This run uses the ASAP7 PDK with modified .lib files. The gates' delay, capacitance and power values were changed, so the results differ from those of the original ASAP7. The other PDK files (.lef, .gds, wire RC) are unchanged.

**src/rtl/pair_feeder.sv**
```systemverilog
// Pair feeder: enumerates reference/neighbor particle pairs for one cell pair and
// streams one 194-bit pair packet per clock into the force pipeline.
module pair_feeder #(
    parameter int ADDR_W = 8,
    parameter int POS_W  = 96
) (
    input  logic                 clk,
    input  logic                 reset,
    input  logic                 start,
    input  logic                 home_cell,
    input  logic [ADDR_W:0]      ref_count,
    input  logic [ADDR_W:0]      nbr_count,
    output logic [ADDR_W-1:0]    ref_addr,
    input  logic [POS_W-1:0]     ref_data,
    output logic [ADDR_W-1:0]    nbr_addr,
    input  logic [POS_W-1:0]     nbr_data,
    output logic [2*POS_W+1:0]   out,
    output logic                 busy,
    output logic                 done
);
    localparam int CNT_W = ADDR_W + 1;
    localparam int PKT_W = 2 * POS_W + 2;
    localparam logic [PKT_W-1:0] NULL_PKT = {1'b1, {(PKT_W-1){1'b0}}};

    typedef enum logic [1:0] {IDLE, ISSUE, DRAIN, FIN} state_t;

    state_t             state_q, state_d;
    logic [CNT_W-1:0]   i_q, i_d, j_q, j_d;
    logic [CNT_W-1:0]   ref_cnt_q, ref_cnt_d, nbr_cnt_q, nbr_cnt_d;
    logic               home_q, home_d;
    logic [ADDR_W-1:0]  ref_addr_q, ref_addr_d, nbr_addr_q, nbr_addr_d;
    logic               issue_valid_q, issue_valid_d;
    logic [PKT_W-1:0]   out_q, out_d;
    logic               busy_q, busy_d, done_q, done_d;

    logic               accept, empty;
    logic [CNT_W-1:0]   i_n, j_n;

    always_ff @(posedge clk) begin
        if (reset) begin
            state_q       <= IDLE;
            i_q           <= '0;
            j_q           <= '0;
            ref_cnt_q     <= '0;
            nbr_cnt_q     <= '0;
            home_q        <= 1'b0;
            ref_addr_q    <= '0;
            nbr_addr_q    <= '0;
            issue_valid_q <= 1'b0;
            out_q         <= NULL_PKT;
            busy_q        <= 1'b0;
            done_q        <= 1'b0;
        end else begin
            state_q       <= state_d;
            i_q           <= i_d;
            j_q           <= j_d;
            ref_cnt_q     <= ref_cnt_d;
            nbr_cnt_q     <= nbr_cnt_d;
            home_q        <= home_d;
            ref_addr_q    <= ref_addr_d;
            nbr_addr_q    <= nbr_addr_d;
            issue_valid_q <= issue_valid_d;
            out_q         <= out_d;
            busy_q        <= busy_d;
            done_q        <= done_d;
        end
    end

    // busy_q also covers the done cycle, so a start there is ignored
    assign accept = start && (state_q == IDLE) && !busy_q;
    assign empty  = (ref_count == '0) || (nbr_count == '0) ||
                    (home_cell && (ref_count <= CNT_W'(1)));

    always_comb begin
        state_d   = state_q;
        i_d       = i_q;
        j_d       = j_q;
        ref_cnt_d = ref_cnt_q;
        nbr_cnt_d = nbr_cnt_q;
        home_d    = home_q;
        i_n       = i_q;
        j_n       = j_q + CNT_W'(1);
        case (state_q)
            IDLE: begin
                if (accept) begin
                    ref_cnt_d = ref_count;
                    nbr_cnt_d = nbr_count;
                    home_d    = home_cell;
                    i_d       = '0;
                    j_d       = home_cell ? CNT_W'(1) : '0;
                    state_d   = empty ? FIN : ISSUE;
                end
            end
            ISSUE: begin
                if (j_n == nbr_cnt_q) begin
                    i_n = i_q + CNT_W'(1);
                    j_n = home_q ? i_n + CNT_W'(1) : '0;
                end
                i_d = i_n;
                j_d = j_n;
                // Home passes run out when the upper triangle's last row is empty
                if ((i_n == ref_cnt_q) || (j_n >= nbr_cnt_q))
                    state_d = DRAIN;
            end
            DRAIN:   state_d = FIN;
            default: state_d = IDLE;
        endcase
    end

    always_comb begin
        ref_addr_d    = ref_addr_q;
        nbr_addr_d    = nbr_addr_q;
        issue_valid_d = 1'b0;
        if (state_q == ISSUE) begin
            ref_addr_d    = i_q[ADDR_W-1:0];
            nbr_addr_d    = j_q[ADDR_W-1:0];
            issue_valid_d = 1'b1;
        end
        out_d  = issue_valid_q ? {1'b0, nbr_data, 1'b0, ref_data} : NULL_PKT;
        done_d = (state_q == FIN);
        busy_d = busy_q;
        if (accept)
            busy_d = 1'b1;
        else if (done_q)
            busy_d = 1'b0;
    end

    assign ref_addr = ref_addr_q;
    assign nbr_addr = nbr_addr_q;
    assign out      = out_q;
    assign busy     = busy_q;
    assign done     = done_q;
endmodule

```
**config.mk**
```make
export PLATFORM = asap7
export DESIGN_NAME = pair_feeder
export DESIGN_NICKNAME = d
export VERILOG_FILES = /design/src/rtl/pair_feeder.sv
export SDC_FILE = /design/constraint.sdc
export NUM_CORES = 1
export LEC_CHECK = 0
export BUFFER_PORTS_ARGS = -buffer_cell BUFx2_ASAP7_75t_R
export CORE_MARGIN = 3
export CORE_UTILIZATION = 35
export CORNER = TC
export DETAILED_ROUTE_END_ITERATION = 16
export PLACE_DENSITY_LB_ADDON = 0.3
export SYNTH_ARGS = -nofsm -noshare
export SYNTH_HDL_FRONTEND = slang
export SYNTH_SLANG_ARGS = --single-unit
export TC_NLDM_LIB_FILES = /design/modified/asap7sc7p5t_AO_RVT_TT_nldm_211120.lib /design/modified/asap7sc7p5t_INVBUF_RVT_TT_nldm_220122.lib /design/modified/asap7sc7p5t_OA_RVT_TT_nldm_211120.lib /design/modified/asap7sc7p5t_SIMPLE_RVT_TT_nldm_211120.lib /design/modified/asap7sc7p5t_SEQ_RVT_TT_nldm_220123.lib
```
**constraint.sdc**
```tcl
# times in ps, capacitances in fF
create_clock -name clk -period 1000 [get_ports clk]
set_clock_uncertainty 15 [all_clocks]
set_input_delay 50 -clock clk [delete_from_list [all_inputs] [get_ports clk]]
set_output_delay 50 -clock clk [all_outputs]
set_load 10 [all_outputs]
```
**asap7_excerpts/config.mk**
```make
# From asap7/config.mk (excerpt)
# The design's config.mk overrides what is set with ?=.
export DONT_USE_CELLS          = *x1p*_ASAP7* *xp*_ASAP7*
export DONT_USE_CELLS          += SDF* ICG*
export PLACE_DENSITY ?= 0.60
export MIN_ROUTING_LAYER       ?= M2
export MIN_CLK_ROUTING_LAYER   ?= M4
export MAX_ROUTING_LAYER       ?= M7
```
**asap7_excerpts/tech.lef**
```lef
# From asap7/lef/asap7_tech_1x_201209.lef (excerpt)
LAYER M2
  TYPE ROUTING ;
  DIRECTION HORIZONTAL ;
  WIDTH 0.018 ;
  PITCH 0.045 0.036 ;
END M2
LAYER M3
  TYPE ROUTING ;
  DIRECTION VERTICAL ;
  PITCH 0.036 ;
  WIDTH 0.018 ;
END M3
LAYER M4
  TYPE ROUTING ;
  DIRECTION HORIZONTAL ;
  PITCH 0.048 ;
  WIDTH 0.024 ;
END M4
LAYER M5
  TYPE ROUTING ;
  DIRECTION VERTICAL ;
  PITCH 0.048 ;
  WIDTH 0.024 ;
END M5
LAYER M6
  TYPE ROUTING ;
  DIRECTION HORIZONTAL ;
  PITCH 0.064 ;
  WIDTH 0.032 ;
END M6
LAYER M7
  TYPE ROUTING ;
  DIRECTION VERTICAL ;
  PITCH 0.064 ;
  WIDTH 0.032 ;
  TYPE ROUTING ;
  DIRECTION VERTICAL ;
END M7
# From asap7/lef/asap7sc7p5t_28_R_1x_220121a.lef (excerpt)
SITE asap7sc7p5t
  CLASS CORE ;
  SIZE 0.054 BY 0.270 ;
END asap7sc7p5t
```
**asap7_excerpts/setRC.tcl**
```tcl
# From asap7/setRC.tcl (excerpt)
# kohm/um and fF/um, for estimates until the routed wires are extracted.
set_layer_rc -layer M2 -resistance 4.62311E-02 -capacitance 1.84542E-01
set_layer_rc -layer M3 -resistance 3.63251E-02 -capacitance 1.53955E-01
set_layer_rc -layer M4 -resistance 2.03083E-02 -capacitance 1.89434E-01
set_layer_rc -layer M5 -resistance 1.93005E-02 -capacitance 1.71593E-01
set_layer_rc -layer M6 -resistance 1.18619E-02 -capacitance 1.76146E-01
set_layer_rc -layer M7 -resistance 1.25311E-02 -capacitance 1.47030E-01
set_wire_rc -signal -resistance 3.23151E-02 -capacitance 1.73323E-01
set_wire_rc -clock -resistance 5.13971E-02 -capacitance 1.44549E-01
```
**asap7_excerpts/modified/cells.lib**
```liberty
/* modified .lib: these are not the original PDK's values */
/* An excerpt, not the whole library; the values are the modified ones that the flow read. Cells:
   for some kinds of gate, the type with the most total area after synthesis of run 1. Some cells of
   the worst setup path after layout of run 1 are included. Delay tables are given for some arcs of
   that path, cut to the rows and columns near its slews and loads. Of an arc's conditions, only
   those that set its delay on the path are kept. Further tables are examples, with their first few
   index points only. All files have the units and conditions of the first. Other cells, attributes
   and tables are omitted. */
/* /design/modified/asap7sc7p5t_AO_RVT_TT_nldm_211120.lib (modified) */
library (asap7sc7p5t_AO_RVT_TT_nldm_211120) {
  delay_model : table_lookup;
  capacitive_load_unit (1,ff);
  leakage_power_unit : "1pW";
  time_unit : "1ps";
  voltage_unit : "1V";
  nom_voltage : 0.7;
  lu_table_template (delay_template_7x7_x1) {
    variable_1 : input_net_transition;
    variable_2 : total_output_net_capacitance;
  }
  cell (AO21x1_ASAP7_75t_R) {
    area : 0.08748;
    leakage_power () {
      value : 78.8665;
    }
    pin (Y) {
      direction : output;
      function : "(A1 * A2) + (B)";
    }
    pin (A1) {
      direction : input;
      capacitance : 0.639429;
    }
    pin (A2) {
      direction : input;
      capacitance : 0.655523;
    }
    pin (B) {
      direction : input;
      capacitance : 0.656348;
    }
  }
  cell (AO31x2_ASAP7_75t_R) {
    area : 0.23328;
    pin (Y) {
      direction : output;
      function : "(A1 * A2 * A3) + (B)";
      timing () {
        related_pin : "B";
        timing_sense : positive_unate;
        timing_type : combinational;
        when : "(A1 * A2 * !A3)";
        cell_fall (delay_template_7x7_x1) {
          index_1 ("10, 20, 40");
          index_2 ("1.44, 2.88");
          values ( \
            "22.2973, 25.5383", \
            "25.7354, 28.9395", \
            "31.5062, 34.8203" \
          );
        }
      }
    }
    pin (A1) {
      direction : input;
      capacitance : 1.27369;
    }
    pin (A2) {
      direction : input;
      capacitance : 1.18558;
    }
    pin (A3) {
      direction : input;
      capacitance : 1.17375;
    }
    pin (B) {
      direction : input;
      capacitance : 1.04854;
    }
  }
  cell (AOI221x1_ASAP7_75t_R) {
    area : 0.20412;
    pin (Y) {
      direction : output;
      function : "(!A1 * !B1 * !C) + (!A1 * !B2 * !C) + (!A2 * !B1 * !C) + (!A2 * !B2 * !C)";
      timing () {
        related_pin : "B1";
        timing_sense : negative_unate;
        timing_type : combinational;
        when : "(A1 * !A2 * B2 * !C)";
        cell_fall (delay_template_7x7_x1) {
          index_1 ("40, 80");
          index_2 ("0.72, 1.44, 2.88");
          values ( \
            "24.2124, 29.7342, 38.9193", \
            "31.8931, 39.3304, 51.214" \
          );
        }
      }
    }
    pin (A1) {
      direction : input;
      capacitance : 1.01462;
    }
    pin (A2) {
      direction : input;
      capacitance : 0.960781;
    }
    pin (B1) {
      direction : input;
      capacitance : 1.01425;
    }
    pin (B2) {
      direction : input;
      capacitance : 0.967271;
    }
    pin (C) {
      direction : input;
      capacitance : 0.999642;
    }
  }
}
/* /design/modified/asap7sc7p5t_INVBUF_RVT_TT_nldm_220122.lib (modified) */
library (asap7sc7p5t_INVBUF_RVT_TT_nldm_211120) {
  lu_table_template (delay_template_7x7_x1) {
    variable_1 : input_net_transition;
    variable_2 : total_output_net_capacitance;
  }
  power_lut_template (power_template_7x7_x1) {
    variable_1 : input_transition_time;
    variable_2 : total_output_net_capacitance;
  }
  cell (BUFx2_ASAP7_75t_R) {
    area : 0.0729;
    leakage_power () {
      value : 95.4982;
    }
    pin (Y) {
      direction : output;
      function : "A";
      timing () {
        related_pin : "A";
        timing_sense : positive_unate;
        timing_type : combinational;
        cell_rise (delay_template_7x7_x1) {
          index_1 ("5, 10, 20");
          index_2 ("1.44, 2.88");
          values ( \
            "20.9097, 25.0035", \
            "23.1046, 27.1124", \
            "27.0934, 31.1283" \
          );
        }
      }
    }
    pin (A) {
      direction : input;
      capacitance : 0.475508;
    }
  }
  cell (INVx1_ASAP7_75t_R) {
    area : 0.04374;
    leakage_power () {
      value : 39.9039;
    }
    pin (Y) {
      direction : output;
      function : "!A";
      timing () {
        related_pin : "A";
        timing_sense : negative_unate;
        timing_type : combinational;
        cell_rise (delay_template_7x7_x1) {
          index_1 ("5, 10, 20");
          index_2 ("0.72, 1.44");
          values ( \
            "8.01229, 11.4158", \
            "10.0913, 13.4744", \
            "13.4481, 17.7116" \
          );
        }
      }
      internal_power () {
        related_pin : "A";
        rise_power (power_template_7x7_x1) {
          index_1 ("5, 10, 20");
          index_2 ("0.72, 1.44, 2.88");
          values ( \
            "0.18358, 0.188383, 0.191628", \
            "0.175518, 0.180049, 0.181437", \
            "0.172691, 0.175556, 0.18125" \
          );
        }
      }
    }
    pin (A) {
      direction : input;
      capacitance : 0.731515;
    }
  }
}
/* /design/modified/asap7sc7p5t_OA_RVT_TT_nldm_211120.lib (modified) */
library (asap7sc7p5t_OA_RVT_TT_nldm_211120) {
  lu_table_template (delay_template_7x7_x1) {
    variable_1 : input_net_transition;
    variable_2 : total_output_net_capacitance;
  }
  cell (OA211x2_ASAP7_75t_R) {
    area : 0.11664;
    leakage_power () {
      value : 145.77;
    }
    pin (Y) {
      direction : output;
      function : "(A1 * B * C) + (A2 * B * C)";
      timing () {
        related_pin : "A1";
        timing_sense : positive_unate;
        timing_type : combinational;
        cell_rise (delay_template_7x7_x1) {
          index_1 ("5, 10");
          index_2 ("1.44, 2.88, 5.76");
          values ( \
            "20.8394, 24.1558, 29.693", \
            "21.9555, 25.2762, 30.8068" \
          );
        }
      }
    }
    pin (A1) {
      direction : input;
      capacitance : 0.458806;
    }
    pin (A2) {
      direction : input;
      capacitance : 0.485894;
    }
    pin (B) {
      direction : input;
      capacitance : 0.370183;
    }
    pin (C) {
      direction : input;
      capacitance : 0.380187;
    }
  }
}
/* /design/modified/asap7sc7p5t_SIMPLE_RVT_TT_nldm_211120.lib (modified) */
library (asap7sc7p5t_SIMPLE_RVT_TT_nldm_211120) {
  lu_table_template (delay_template_7x7_x1) {
    variable_1 : input_net_transition;
    variable_2 : total_output_net_capacitance;
  }
  power_lut_template (power_template_7x7_x1) {
    variable_1 : input_transition_time;
    variable_2 : total_output_net_capacitance;
  }
  cell (AND2x2_ASAP7_75t_R) {
    area : 0.08748;
    leakage_power () {
      value : 110.842;
    }
    pin (Y) {
      direction : output;
      function : "(A * B)";
      internal_power () {
        related_pin : "B";
        rise_power (power_template_7x7_x1) {
          index_1 ("5, 10, 20");
          index_2 ("1.44, 2.88");
          values ( \
            "0.2714, 0.283687", \
            "0.266158, 0.27831", \
            "0.256716, 0.263768" \
          );
        }
      }
    }
    pin (A) {
      direction : input;
      capacitance : 0.420494;
    }
    pin (B) {
      direction : input;
      capacitance : 0.4579;
    }
  }
  cell (AND4x1_ASAP7_75t_R) {
    area : 0.10206;
    pin (Y) {
      direction : output;
      function : "(A * B * C * D)";
      timing () {
        related_pin : "D";
        timing_sense : positive_unate;
        timing_type : combinational;
        cell_rise (delay_template_7x7_x1) {
          index_1 ("5, 10, 20");
          index_2 ("11.52, 23.04");
          values ( \
            "58.6286, 93.6913", \
            "59.326, 94.3912", \
            "60.5256, 95.5917" \
          );
        }
      }
    }
    pin (A) {
      direction : input;
      capacitance : 0.517319;
    }
    pin (B) {
      direction : input;
      capacitance : 0.480693;
    }
    pin (C) {
      direction : input;
      capacitance : 0.477894;
    }
    pin (D) {
      direction : input;
      capacitance : 0.493968;
    }
  }
  cell (MAJx2_ASAP7_75t_R) {
    area : 0.13122;
    leakage_power () {
      value : 176.977;
    }
    pin (Y) {
      direction : output;
      function : "(A * B) + (A * C) + (B * C)";
      timing () {
        related_pin : "A";
        timing_sense : positive_unate;
        timing_type : combinational;
        cell_rise (delay_template_7x7_x1) {
          index_1 ("5, 10, 20");
          index_2 ("1.44, 2.88");
          values ( \
            "24.4233, 28.7571", \
            "26.0858, 30.411", \
            "29.7314, 34.0397" \
          );
        }
      }
    }
    pin (A) {
      direction : input;
      capacitance : 0.603594;
    }
    pin (B) {
      direction : input;
      capacitance : 1.13899;
    }
    pin (C) {
      direction : input;
      capacitance : 0.9686;
    }
  }
  cell (NAND2x1_ASAP7_75t_R) {
    area : 0.08748;
    leakage_power () {
      value : 41.056;
    }
    pin (Y) {
      direction : output;
      function : "(!A) + (!B)";
      timing () {
        related_pin : "A";
        timing_sense : negative_unate;
        timing_type : combinational;
        cell_rise (delay_template_7x7_x1) {
          index_1 ("5, 10, 20");
          index_2 ("0.72, 1.44, 2.88");
          values ( \
            "10.6884, 13.7415, 19.6965", \
            "12.4553, 15.6086, 21.5437", \
            "16.2232, 19.3171, 25.3257" \
          );
        }
      }
    }
    pin (A) {
      direction : input;
      capacitance : 1.17832;
    }
    pin (B) {
      direction : input;
      capacitance : 1.17849;
    }
  }
  cell (NOR2x1_ASAP7_75t_R) {
    area : 0.08748;
    leakage_power () {
      value : 76.3184;
    }
    pin (Y) {
      direction : output;
      function : "(!A * !B)";
      timing () {
        related_pin : "A";
        timing_sense : negative_unate;
        timing_type : combinational;
        cell_rise (delay_template_7x7_x1) {
          index_1 ("5, 10, 20");
          index_2 ("0.72, 1.44, 2.88");
          values ( \
            "8.83134, 11.501, 16.7604", \
            "10.2621, 12.9529, 18.2395", \
            "12.5337, 15.5278, 20.8429" \
          );
        }
      }
    }
    pin (A) {
      direction : input;
      capacitance : 0.911238;
    }
    pin (B) {
      direction : input;
      capacitance : 0.925634;
    }
  }
  cell (OR3x1_ASAP7_75t_R) {
    area : 0.08748;
    leakage_power () {
      value : 55.3204;
    }
    pin (Y) {
      direction : output;
      function : "(A) + (B) + (C)";
    }
    pin (A) {
      direction : input;
      capacitance : 0.496868;
    }
    pin (B) {
      direction : input;
      capacitance : 0.464572;
    }
    pin (C) {
      direction : input;
      capacitance : 0.464812;
    }
  }
  cell (OR5x1_ASAP7_75t_R) {
    area : 0.11664;
    pin (Y) {
      direction : output;
      function : "(A) + (B) + (C) + (D) + (E)";
      timing () {
        related_pin : "E";
        timing_sense : positive_unate;
        timing_type : combinational;
        cell_fall (delay_template_7x7_x1) {
          index_1 ("40, 80, 160");
          index_2 ("2.88, 5.76, 11.52");
          values ( \
            "48.8602, 57.9907, 73.7937", \
            "52.7354, 61.9499, 77.8177", \
            "57.8611, 67.2892, 83.4595" \
          );
        }
      }
    }
    pin (A) {
      direction : input;
      capacitance : 0.433995;
    }
    pin (B) {
      direction : input;
      capacitance : 0.39452;
    }
    pin (C) {
      direction : input;
      capacitance : 0.393125;
    }
    pin (D) {
      direction : input;
      capacitance : 0.393654;
    }
    pin (E) {
      direction : input;
      capacitance : 0.424993;
    }
  }
  cell (TIELOx1_ASAP7_75t_R) {
    area : 0.04374;
    leakage_power () {
      value : 0.794683;
    }
    pin (L) {
      direction : output;
      function : "0";
    }
  }
  cell (XNOR2x2_ASAP7_75t_R) {
    area : 0.16038;
    leakage_power () {
      value : 160.845;
    }
    pin (Y) {
      direction : output;
      function : "(A * B) + (!A * !B)";
    }
    pin (A) {
      direction : input;
      capacitance : 0.836483;
    }
    pin (B) {
      direction : input;
      capacitance : 0.808699;
    }
  }
  cell (XOR2x2_ASAP7_75t_R) {
    area : 0.16038;
    pin (Y) {
      direction : output;
      function : "(A * !B) + (!A * B)";
      timing () {
        related_pin : "A";
        timing_sense : negative_unate;
        timing_type : combinational;
        when : "B";
        cell_rise (delay_template_7x7_x1) {
          index_1 ("20, 40, 80");
          index_2 ("1.44, 2.88");
          values ( \
            "42.2417, 46.533", \
            "48.1485, 52.4826", \
            "56.6772, 60.9886" \
          );
        }
      }
    }
    pin (A) {
      direction : input;
      capacitance : 0.79192;
    }
    pin (B) {
      direction : input;
      capacitance : 0.835947;
    }
  }
}
/* /design/modified/asap7sc7p5t_SEQ_RVT_TT_nldm_220123.lib (modified) */
library (asap7sc7p5t_SEQ_RVT_TT_nldm_220123) {
  lu_table_template (delay_template_7x7) {
    variable_1 : input_net_transition;
    variable_2 : total_output_net_capacitance;
  }
  power_lut_template (passive_power_template_7x1) {
    variable_1 : input_transition_time;
  }
  cell (DFFHQNx1_ASAP7_75t_R) {
    area : 0.2916;
    leakage_power () {
      value : 133.247;
    }
    pin (QN) {
      direction : output;
      function : "IQN";
      timing () {
        related_pin : "CLK";
        timing_sense : non_unate;
        timing_type : rising_edge;
        cell_fall (delay_template_7x7) {
          index_1 ("5, 10, 20");
          index_2 ("1.44, 2.88, 5.76");
          values ( \
            "64.8052, 75.4495, 91.3551", \
            "67.0291, 77.6744, 93.5805", \
            "71.2184, 81.8615, 97.7716" \
          );
        }
      }
    }
    pin (CLK) {
      direction : input;
      capacitance : 0.379789;
      internal_power () {
        when : "(!D * !QN)";
        fall_power (passive_power_template_7x1) {
          index_1 ("5, 10, 20");
          values ( \
            "0.516453, 0.513365, 0.508055" \
          );
        }
      }
    }
    pin (D) {
      direction : input;
      capacitance : 0.447058;
    }
    ff (IQN,IQNN) {
      clocked_on : "CLK";
      next_state : "!D";
    }
  }
}
```
Results with the modified .lib:
Cells and area after synthesis of run 1, for the excerpt's cell types:

Cells by type
* DFFHQNx1: count 251, total area 73.192 sq um
* AND2x2: count 202, total area 17.671 sq um
* INVx1: count 250, total area 10.935 sq um
* BUFx2: count 89, total area 6.488 sq um
* OA211x2: count 44, total area 5.132 sq um
* XNOR2x2: count 26, total area 4.170 sq um
* AO21x1: count 44, total area 3.849 sq um
* NAND2x1: count 33, total area 2.887 sq um
* OR3x1: count 21, total area 1.837 sq um
* XOR2x2: count 8, total area 1.283 sq um
* OR5x1: count 7, total area 0.816 sq um
* AND4x1: count 6, total area 0.612 sq um
* NOR2x1: count 6, total area 0.525 sq um
* AOI221x1: count 2, total area 0.408 sq um
* AO31x2: count 1, total area 0.233 sq um
* MAJx2: count 1, total area 0.131 sq um
* TIELOx1: count 1, total area 0.044 sq um
* other types (24): count 112, total area 13.049 sq um
* total: count 1104, total area 143.263 sq um

Slew, load and delay along the final worst setup path of run 1:

With extracted wires. A load is pins plus wire; the timer also models wire resistance, so a delay can differ from the table's value at that load.

* path type: register -> register
* launch clock arrival: 126.9 ps

Arc by arc
* DFFHQNx1: arc CLK->QN, edges rise->fall, wire delay to the input 0.0 ps, slew at the input 18.2 ps, fanout 6, load 5.06 fF, arc delay 93.0 ps, arrival at the output 219.9 ps
* OR5x1: arc E->Y, edges fall->fall, wire delay to the input 0.3 ps, slew at the input 65.1 ps, fanout 7, load 4.85 fF, arc delay 57.1 ps, arrival at the output 277.4 ps
* OR4x1: arc D->Y, edges fall->fall, wire delay to the input 0.9 ps, slew at the input 37.1 ps, fanout 3, load 3.08 fF, arc delay 41.4 ps, arrival at the output 319.7 ps
* XOR2x2: arc A->Y, edges fall->rise, wire delay to the input 0.1 ps, slew at the input 24.4 ps, fanout 1, load 0.76 fF, arc delay 41.5 ps, arrival at the output 361.3 ps
* AND4x1: arc D->Y, edges rise->rise, wire delay to the input 0.1 ps, slew at the input 11.0 ps, fanout 20, load 16.74 fF, arc delay 73.8 ps, arrival at the output 435.2 ps
* AO21x1: arc A1->Y, edges rise->rise, wire delay to the input 2.1 ps, slew at the input 123.7 ps, fanout 5, load 4.95 fF, arc delay 51.5 ps, arrival at the output 488.8 ps
* AOI221x1: arc B1->Y, edges rise->fall, wire delay to the input 0.5 ps, slew at the input 52.7 ps, fanout 1, load 0.62 fF, arc delay 25.8 ps, arrival at the output 515.1 ps
* OR4x2: arc B->Y, edges fall->fall, wire delay to the input 0.1 ps, slew at the input 28.5 ps, fanout 1, load 1.18 fF, arc delay 36.5 ps, arrival at the output 551.7 ps
* AO31x2: arc B->Y, edges fall->fall, wire delay to the input 0.1 ps, slew at the input 14.3 ps, fanout 2, load 2.05 fF, arc delay 25.1 ps, arrival at the output 576.9 ps
* AOI221x1: arc A2->Y, edges fall->rise, wire delay to the input 0.2 ps, slew at the input 12.2 ps, fanout 1, load 0.53 fF, arc delay 16.0 ps, arrival at the output 593.0 ps

* data arrival time: 593.1 ps
* required time: 1088.7 ps
* slack: 495.6 ps

Results with the modified .lib:
==> key figures, run 1 <==
STA
  • Period utilisation layout: 50.4%
  • Fmax: 1980 MHz
  • Worst Tran Pin Value: 332 ps
  • Setup TNS: 0 ps
  • Final WS setup: 496 ps
  • Finish-stage setup viols: 0
  • Min Tclk post-route: 504 ps
  • RSZ-0062 raised after global routing: no
  • Slew Limit Fails: 57
  • Hold Slack: -17.2 ps
  • Rel. slew slack: -3.79%
  • Final hold viol count: 167

Outcome
  • Status: complete, but fails checks
  • Failing checks: hold timing, slew limit

Critical path
  • Worst EP arrival: 593 ps
  • Most used cell, CP: AOI221x1
  • Worst path slowest cell: DFFHQNx1
  • CP Class: flip-flop to flip-flop
  • Critical path cell sequence: OR5x1 > OR4x1 > XOR2x2 > AND4x1 > AO21x1 > AOI221x1 > OR4x2 > AO31x2 > AOI221x1
  • CP max stage delay: 93 ps
  • Critical Path Sink Type: flip-flop
  • CP Launch Type: flip-flop
  • CP Max Fanout: 20
  • Worst Path Required: 1089 ps
  • R2R setup slack: 496 ps

Yosys
  • Register area share after synthesis: 51.1%
  • Post-synth top area share: 51.1%
  • Gate Count Post-Synth: 1,104
  • Syn Std Cell Area: 143 sq um
  • Syn avg cell area: 0.130 sq um
  • Main area contributors after synthesis: DFFHQNx1, AND2x2, INVx1
  • Most common flop cell mapped by yosys: DFFHQNx1
  • YS warnings: 1
  • Netlist cell types: 41
  • Syn nets: 1,318
  • Synth area leader: DFFHQNx1
  • #FFs+latches synth: 251
  • Async set-reset flop share out of synthesis: 0%

CTS
  • CTS buffer count: 31
  • Longest Clk Path Bufs: 3
  • Clock Latency Late Sink: 128 ps
  • CTS tree: built
  • Number of H-tree levels: 1
  • Root Buffer: BUFx4
  • Clock Pin Slew Worst Setup and Hold Paths: 19 ps
  • CTS-repair resized insts: 0
  • Clock sinks: 251

Pwr
  • Comb pwr share: 29.7%
  • Pwr per Cell Area: 4020 nW/um^2
  • Clock share of power: 37.1%
  • Sequential fraction of design power: 33.2%
  • Worst VDD drop: 1.80 mV
  • Int Pwr: 0.696 mW
  • Switching share of power: 25.5%
  • Final Total Pwr: 0.934 mW
  • Psw: 0.238 mW
  • Leakage: 163 nW

GRT
  • Largest net degree at the start of global routing: 147
  • Global-route wire length before repair: 7.14 mm
  • Number of global-route vias before repair: 11,200
  • GRT Total Usage: 8.46%
  • GR Overflow Total: 0

Routing
  • DRT Pass-1 Iters: 4
  • Routed Wire Length: 6.01 mm
  • M2 WL: 1.84 mm
  • Remaining DRCs: 0
  • Routed wl M4: 1.01 mm
  • Vias: 14,200
  • Routed wl M3: 2.75 mm
  • Drt wl/cell: 2.54 um
  • DRT iter0 DRCs: 261
  • Vias per cell: 6.00
  • Antenna viol nets, final: 0

Placed design
  • Area after DPL: 171 sq um
  • # port buffers: 424
  • Placed Cells: 1,584
  • DP Worst Slack: 507 ps
  • HPWL Detailed: 3.83 mm
  • Placer's final routability congestion estimate: 0.563

Floorplan
  • IO Pins: 426
  • Starting Density: 35.5%
  • Core area: 404 sq um
  • Die Y: 26.2 um
  • Num rows: 74
  • Die Area: 688 sq um
  • Width of the die: 26.2 um

Finish
  • Design area: 233 sq um
  • Final net count: 2,408
  • Antenna Diode Count: 0
  • Fill count: 1,566
  • Leading cell type in the layout, fill and taps excluded: BUFx2
  • Layout area overhead: 62.4%
  • Non-filler cells in the finished layout: 2,367
  • Register Area: 73.2 sq um
  • Most frequent cells in the layout: BUFx2, DFFHQNx1, INVx1
  • Multi-input logic area: 51.6 sq um
  • Share of cells above drive strength 1: 68.5%

Job
  • MaxCap Viol Count: 0

Min path
  • Worst Hold Class: input port to flip-flop
## layout make-up
cell class | instances | area share [%]
tie cells | 1 | 0.0188
inverters | 250 | 4.70
well taps | 148 | 1.85
clock inverters | 5 | 0.138
clock buffers | 53 | 3.50
flip-flops and latches | 251 | 31.4
repair buffers | 1153 | 36.2
multi-input cells | 506 | 22.2
## kinds of logic (layout without fill, tap and decap cells)
family | count (synthesis) | after routing | share of synthesized area (%)
AO/OA/AOI/OAI | 142 | 142 | 11.4
XOR/XNOR | 35 | 35 | 3.93
adder cells (fa/ha/maj) | 1 | 1 | 0.0916
buffers and inverters | 346 | 1461 | 12.9
flip-flops | 251 | 251 | 51.1
other | 1 | 1 | 0.0305
AND/OR/NAND/NOR | 328 | 328 | 20.6
## state kept, by name, summed over array words and instances (netlist names)
signal	cells
ref_cnt_q	9
home_q	1
done	1
j_q	9
state_q	2
issue_valid_q	1
i_q	9
out	193
nbr_cnt_q	9
nbr_addr	8
busy	1
ref_addr	8
## synthesized netlist by cell type (all sizes together), types with 7 or more instances
library cell / number
OA211: 44
OR4: 16
AOI21: 9
OR2: 13
OR3: 21
AO21: 44
OAI21: 11
XNOR2: 27
OR5: 7
BUF: 96
NAND2: 33
INV: 250
AND2: 202
XOR2: 8
DFFHQN: 251
AND3: 18
AO22: 7
## per-stage QoR
stage          utilization [%]  hold slack (ps)
2_1_floorplan                -             35.1
3_3_place_gp              42.5             54.9
3_5_place_dp              42.5             55.0
4_1_cts                   50.5            -84.7
5_1_grt                   57.7            -26.6
6_report                  57.7            -17.2
## final timing paths
kind / startpoint / end / depth (start not counted)
min reg2reg: j_q[8] / j_q[8] / 1
max reg2reg: j_q[4] / state_q[0] / 9
min: nbr_data[95] / out[192] / 5
max: j_q[4] / state_q[0] / 9
## worst max-delay path: cells and delay by family (launching register included)
| family | cells | cell delay [ps] |
|---|---|---|
| AOI/OAI and AO/OA | 4 | 118 |
| and+or+nand+nor | 4 | 209 |
| xor gates and xnor gates | 1 | 41 |
| DFF | 1 | 93 |
## power groups by stage
stage                     Combinational, mW  Clock, mW  Sequential [mW]
after floorplan                       0.177          0            0.315
after global placement                0.204          0            0.320
after detailed placement              0.204          0            0.321
after CTS                             0.233      0.346            0.310
after global routing                  0.285      0.358            0.311
final                                 0.277      0.347            0.311
## metal layers
layer  vias up  part of all wire, %  global-route usage [%]
M1        5513                    -                       -
M2        7185                   31                    15.2
M3        1220                   46                    15.6
M4         288                   17                    7.05
M5           2                  6.8                    4.10
M6           0                    0                       0
M7           -                    0                       0
## repair_timing
item | in CTS | in global routing
hold endpoints to repair | 231 | 231
setup buffers | 0 | 0
hold buffers | 330 | 395
Power figures use the tool's default switching activity.
==> run 2: changes to the inputs <==
- clock period: 1000 -> 530 ps (I/O delays scaled with it)
Results with the modified .lib:
==> key figures, run 2 (synthesis results as in run 1) <==
Outcome
  • Status: complete, but fails checks
  • Failing checks: hold timing

Pwr
  • Leakage: 164 nW
  • Psw: 0.440 mW
  • Worst VDD drop: 3.39 mV
  • Comb pwr share: 30.9%
  • Int Pwr: 1.29 mW
  • Switching share of power: 25.4%
  • Clock share of power: 35.4%
  • Pwr per Cell Area: 7430 nW/um^2
  • Sequential fraction of design power: 33.7%

Critical path
  • Critical path cell sequence: OR5x1 > OR4x1 > XOR2x2 > AND4x1 > NAND2x1 > AO21x1 > OA221x2 > AO22x1 > AOI221x1
  • CP max stage delay: 88 ps
  • CP Launch Type: flip-flop
  • CP Max Fanout: 20
  • Worst EP arrival: 585 ps
  • Critical Path Sink Type: flip-flop
  • Worst Path Required: 620 ps
  • CP Class: flip-flop to flip-flop
  • Worst path slowest cell: DFFHQNx1

Routing
  • Routed Wire Length: 6.09 mm
  • Antenna viol nets, final: 0
  • Drt wl/cell: 2.57 um
  • Remaining DRCs: 0
  • Vias per cell: 6.02
  • Vias: 14,300
  • DRT Pass-1 Iters: 4
  • DRT iter0 DRCs: 248

STA
  • Finish-stage setup viols: 0
  • Setup TNS: 0 ps
  • RSZ-0062 raised after global routing: no
  • Final hold viol count: 182
  • Slew Limit Fails: 0
  • Period utilisation layout: 93.3%
  • Rel. slew slack: 29.4%
  • Fmax: 2020 MHz
  • Worst Tran Pin Value: 226 ps
  • Hold Slack: -37.1 ps
  • Min Tclk post-route: 494 ps

CTS
  • CTS tree: built
  • CTS buffer count: 30
  • Number of H-tree levels: 1
  • Root Buffer: BUFx4
  • Clock sinks: 251
  • Longest Clk Path Bufs: 3
  • CTS-repair resized insts: 0
  • Clock Latency Late Sink: 126 ps
  • Clock Pin Slew Worst Setup and Hold Paths: 18 ps

Finish
  • Most frequent cells in the layout: BUFx2, DFFHQNx1, INVx1
  • Final net count: 2,421
  • Design area: 233 sq um
  • Antenna Diode Count: 0
  • Non-filler cells in the finished layout: 2,373
  • Layout area overhead: 62.8%
  • Share of cells above drive strength 1: 68.5%
  • Max FFs per register: 193
  • Final core occ: 57.8%
  • Leading cell type in the layout, fill and taps excluded: BUFx2

Floorplan
  • IO Pins: 426
  • Starting Density: 35.5%
  • Width of the die: 26.2 um
  • Num rows: 74
  • Die Area: 688 sq um
  • Die Y: 26.2 um
  • Core area: 404 sq um

Placed design
  • Area after DPL: 173 sq um
  • Placer's final routability congestion estimate: 0.562
  • HPWL Detailed: 3.90 mm
  • # port buffers: 424
  • Placed Cells: 1,596

Min path
  • Worst Hold Class: input port to flip-flop

GRT
  • GRT Total Usage: 8.51%
  • Number of global-route vias before repair: 11,200
  • Largest net degree at the start of global routing: 48
  • GR Overflow Total: 0
  • Global-route wire length before repair: 7.18 mm

Job
  • MaxCap Viol Count: 0
## run 2: cell count changes in the layout (fill, tap and decap cells not counted), sizes merged
cell	before	now
BUF	1206	1217
INV	255	250
## run 2: worst paths after layout
path / startpoint / slack (ps) / cells past startpoint / endpoint
setup reg to reg: j_q[1] / 36 / 9 / state_q[0]
hold / removal: nbr_data[72] / -37 / 5 / out[169]
hold reg to reg: j_q[8] / 58 / 1 / j_q[8]
setup / recovery: j_q[1] / 36 / 9 / state_q[0]
## run 2: power by group through the flow
stage | combinational (mW) | sequential, mW | clock, mW
floorplan | 0.333 | 0.595 | 0
global placement | 0.398 | 0.601 | 0
detailed placement | 0.398 | 0.601 | 0
CTS | 0.453 | 0.582 | 0.614
global route | 0.552 | 0.584 | 0.634
finish | 0.535 | 0.583 | 0.614
## run 2: stage by stage
stage	setup slack (ps)	total power, mW
after floorplan	65.1	0.928
after global placement	47.2	0.999
after detailed placement	42.9	0.999
after CTS	41.7	1.65
after global routing	21.1	1.77
final	35.6	1.73
## run 2: what timing repair did
item,in CTS,in global routing
endpoints found under the hold margin,233,233
setup buffers,0,0
hold buffers,330,397
endpoints found under the setup margin,0,0
## run 2: routing by layer
| metal | part of all wire, % | track usage [%] | vias to the layer above | routed length (um) |
|---|---|---|---|---|
| M1 | - | - | 5530 | - |
| M2 | 30 | 15.3 | 7266 | 1850 |
| M3 | 46 | 15.2 | 1182 | 2780 |
| M4 | 17 | 7.37 | 298 | 1020 |
| M5 | 7.0 | 4.51 | 6 | 428 |
| M6 | 0 | 0 | 2 | 0 |
| M7 | 0 | 0 | - | 0 |
## run 2: cell type report
cell class	count	area [sq um]
inverters	250	10.9
multi-input cells	506	51.6
tie cells	1	0.0437
well taps	148	4.32
repair buffers	1167	85.4
clock buffers	50	7.71
fillers	1614	170
flip-flops and latches	251	73.2
## run 2: worst max-delay path: cells and delay by family, from the launching register on
family,cells,cell delay [ps]
simple gates,4,206
xor+xnor,1,41
flops,1,88
compound gates,4,117
==> run 3: changes to the inputs <==
==> constraint.sdc (replaced) <==
# times in ps, capacitances in fF
create_clock -name clk -period 440 [get_ports clk]
set_clock_uncertainty 15 [all_clocks]
set_input_delay 88 -clock clk [delete_from_list [all_inputs] [get_ports clk]]
set_output_delay 88 -clock clk [all_outputs]
set_load 10 [all_outputs]
Results with the modified .lib:
==> key figures, run 3 (synthesis results as in run 1) <==
Outcome
  • Status: finished clean

Pwr
  • Sequential fraction of design power: 32.6%
  • Leakage: 165 nW
  • Comb pwr share: 30.5%
  • Int Pwr: 1.61 mW
  • Psw: 0.536 mW
  • Pwr per Cell Area: 9310 nW/um^2
  • Worst VDD drop: 3.63 mV
  • Final Total Pwr: 2.14 mW
  • Switching share of power: 25.0%
  • Clock share of power: 37.0%

CTS
  • Clock Latency Late Sink: 126 ps
  • Clock sinks: 251
  • CTS tree: built
  • Longest Clk Path Bufs: 3
  • Root Buffer: BUFx4
  • CTS buffer count: 30
  • Clock Pin Slew Worst Setup and Hold Paths: 19 ps
  • Number of H-tree levels: 1

Finish
  • Max FFs per register: 193
  • Most frequent cells in the layout: BUFx2, DFFHQNx1, INVx1
  • Leading cell type in the layout, fill and taps excluded: BUFx2
  • Register Area: 73.2 sq um
  • Share of cells above drive strength 1: 67.8%
  • Non-filler cells in the finished layout: 2,310
  • Layout area overhead: 60.7%
  • Antenna Diode Count: 0
  • Final core occ: 57.1%
  • Design area: 230 sq um
  • Fill count: 1,637
  • Final net count: 2,354
  • Multi-input logic area: 51.7 sq um

Critical path
  • Worst EP arrival: 532 ps
  • Worst Path Required: 533 ps
  • CP Class: flip-flop to flip-flop
  • Crit. Startpoint: j_q[2]
  • Reg-to-Reg Start: j_q[2]
  • CP max stage delay: 77 ps
  • Worst path slowest cell: DFFHQNx1
  • Critical Path Sink Type: flip-flop
  • R2R setup slack: 0.5 ps
  • CP Max Fanout: 8
  • Critical path cell sequence: BUFx3 > XOR2x2 > OR3x1 > AO21x1 > AO22x2 > BUFx6f > OR5x1 > XNOR2x2 > AND4x1 > AO31x2 > OA31x2
  • Worst r2r dst: state_q[1]
  • Worst R2R Path Depth: 11
  • CP Launch Type: flip-flop

Min path
  • Hold endpoint: done
  • Hold Startpoint: reset
  • Hold path cells: 4
  • Worst Hold Class: input port to flip-flop

STA
  • Fmax: 2280 MHz
  • Period utilisation layout: 99.9%
  • Slew Limit Fails: 0
  • Min Tclk post-route: 440 ps
  • Finish-stage setup viols: 0
  • Hold Slack: 7.26 ps
  • RSZ-0062 raised after global routing: yes
  • Final hold viol count: 0
  • Setup TNS: 0 ps
  • Final WS setup: 0.454 ps
  • Worst Tran Pin Value: 229 ps
  • Rel. slew slack: 28.5%

Routing
  • Antenna viol nets, final: 0
  • Vias: 14,100
  • Vias per cell: 6.10
  • DRT iter0 DRCs: 252
  • Remaining DRCs: 0
  • Routed Wire Length: 6.00 mm
  • DRT Pass-1 Iters: 4
  • Drt wl/cell: 2.60 um

GRT
  • Global-route wire length before repair: 7.44 mm
  • Largest net degree at the start of global routing: 42
  • GR Overflow Total: 0
  • Number of global-route vias before repair: 11,600
  • GRT Total Usage: 8.81%

Floorplan
  • IO Pins: 426
  • Num rows: 74
  • Die Y: 26.2 um
  • Starting Density: 35.5%
  • Core area: 404 sq um
  • Die Area: 688 sq um
  • Width of the die: 26.2 um

Placed design
  • Area after DPL: 176 sq um
  • DP Worst Slack: -16.0 ps
  • Placed Cells: 1,635
  • HPWL Detailed: 4.02 mm
  • Placer's final routability congestion estimate: 0.572
  • # port buffers: 424

Job
  • MaxCap Viol Count: 0
-- run 3: cell types whose count changed in the layout (fill, tap and decap cells not counted), sizes merged --
cell / previous run / this run
BUF: 1217 / 1153
INV: 250 / 251
-- run 3: what timing repair did --
| item | CTS | global route |
|---|---|---|
| cloned | 1 | 1 |
| setup endpoints to repair | 2 | 2 |
| endpoints found under the hold margin | 214 | 121 |
| resized for setup | 2 | 5 |
| hold buffers | 341 | 273 |
| pin swaps | 4 | 2 |
| setup buffers | 4 | 1 |
-- run 3: layout make-up --
class / instances / area share, %
inverters: 250 / 4.75
tie cells: 1 / 0.0190
clock inverters: 1 / 0.0253
well taps: 148 / 1.87
clock buffers: 53 / 3.63
repair buffers: 1100 / 35.5
flip-flops and latches: 251 / 31.8
multi-input cells: 506 / 22.4
-- run 3: worst max path at each step --
| stage | to | cells after the start |
|---|---|---|
| final | state_q[1] | 11 |
| after detailed placement | state_q[0] | 10 |
| after global placement | state_q[0] | 10 |
| after CTS | state_q[0] | 12 |
| after floorplan | state_q[1] | 12 |
| after global routing | state_q[1] | 11 |
-- run 3: power by group through the flow --
stage / logic [mW] / clock network (mW) / registers [mW]
floorplan: 0.404 / 0 / 0.716
global placement: 0.507 / 0 / 0.721
detailed placement: 0.508 / 0 / 0.721
CTS: 0.586 / 0.794 / 0.697
global route: 0.671 / 0.819 / 0.699
finish: 0.653 / 0.792 / 0.698
-- run 3: per-layer routing --
layer	GRT usage [%]	wire [um]
M3	16.1	2640
M2	15.6	1810
M4	7.48	1050
M7	0	0
M5	4.41	493
M6	0	0
-- run 3: critical path, delay by kind of cell, from the launching register on --
family                    cells  cell delay, ps
AOI/OAI and AO/OA             4             110
xor gates and xnor gates      2              69
buffers and inverters         2              62
DFF                           1              77
and+or+nand+nor               3              87
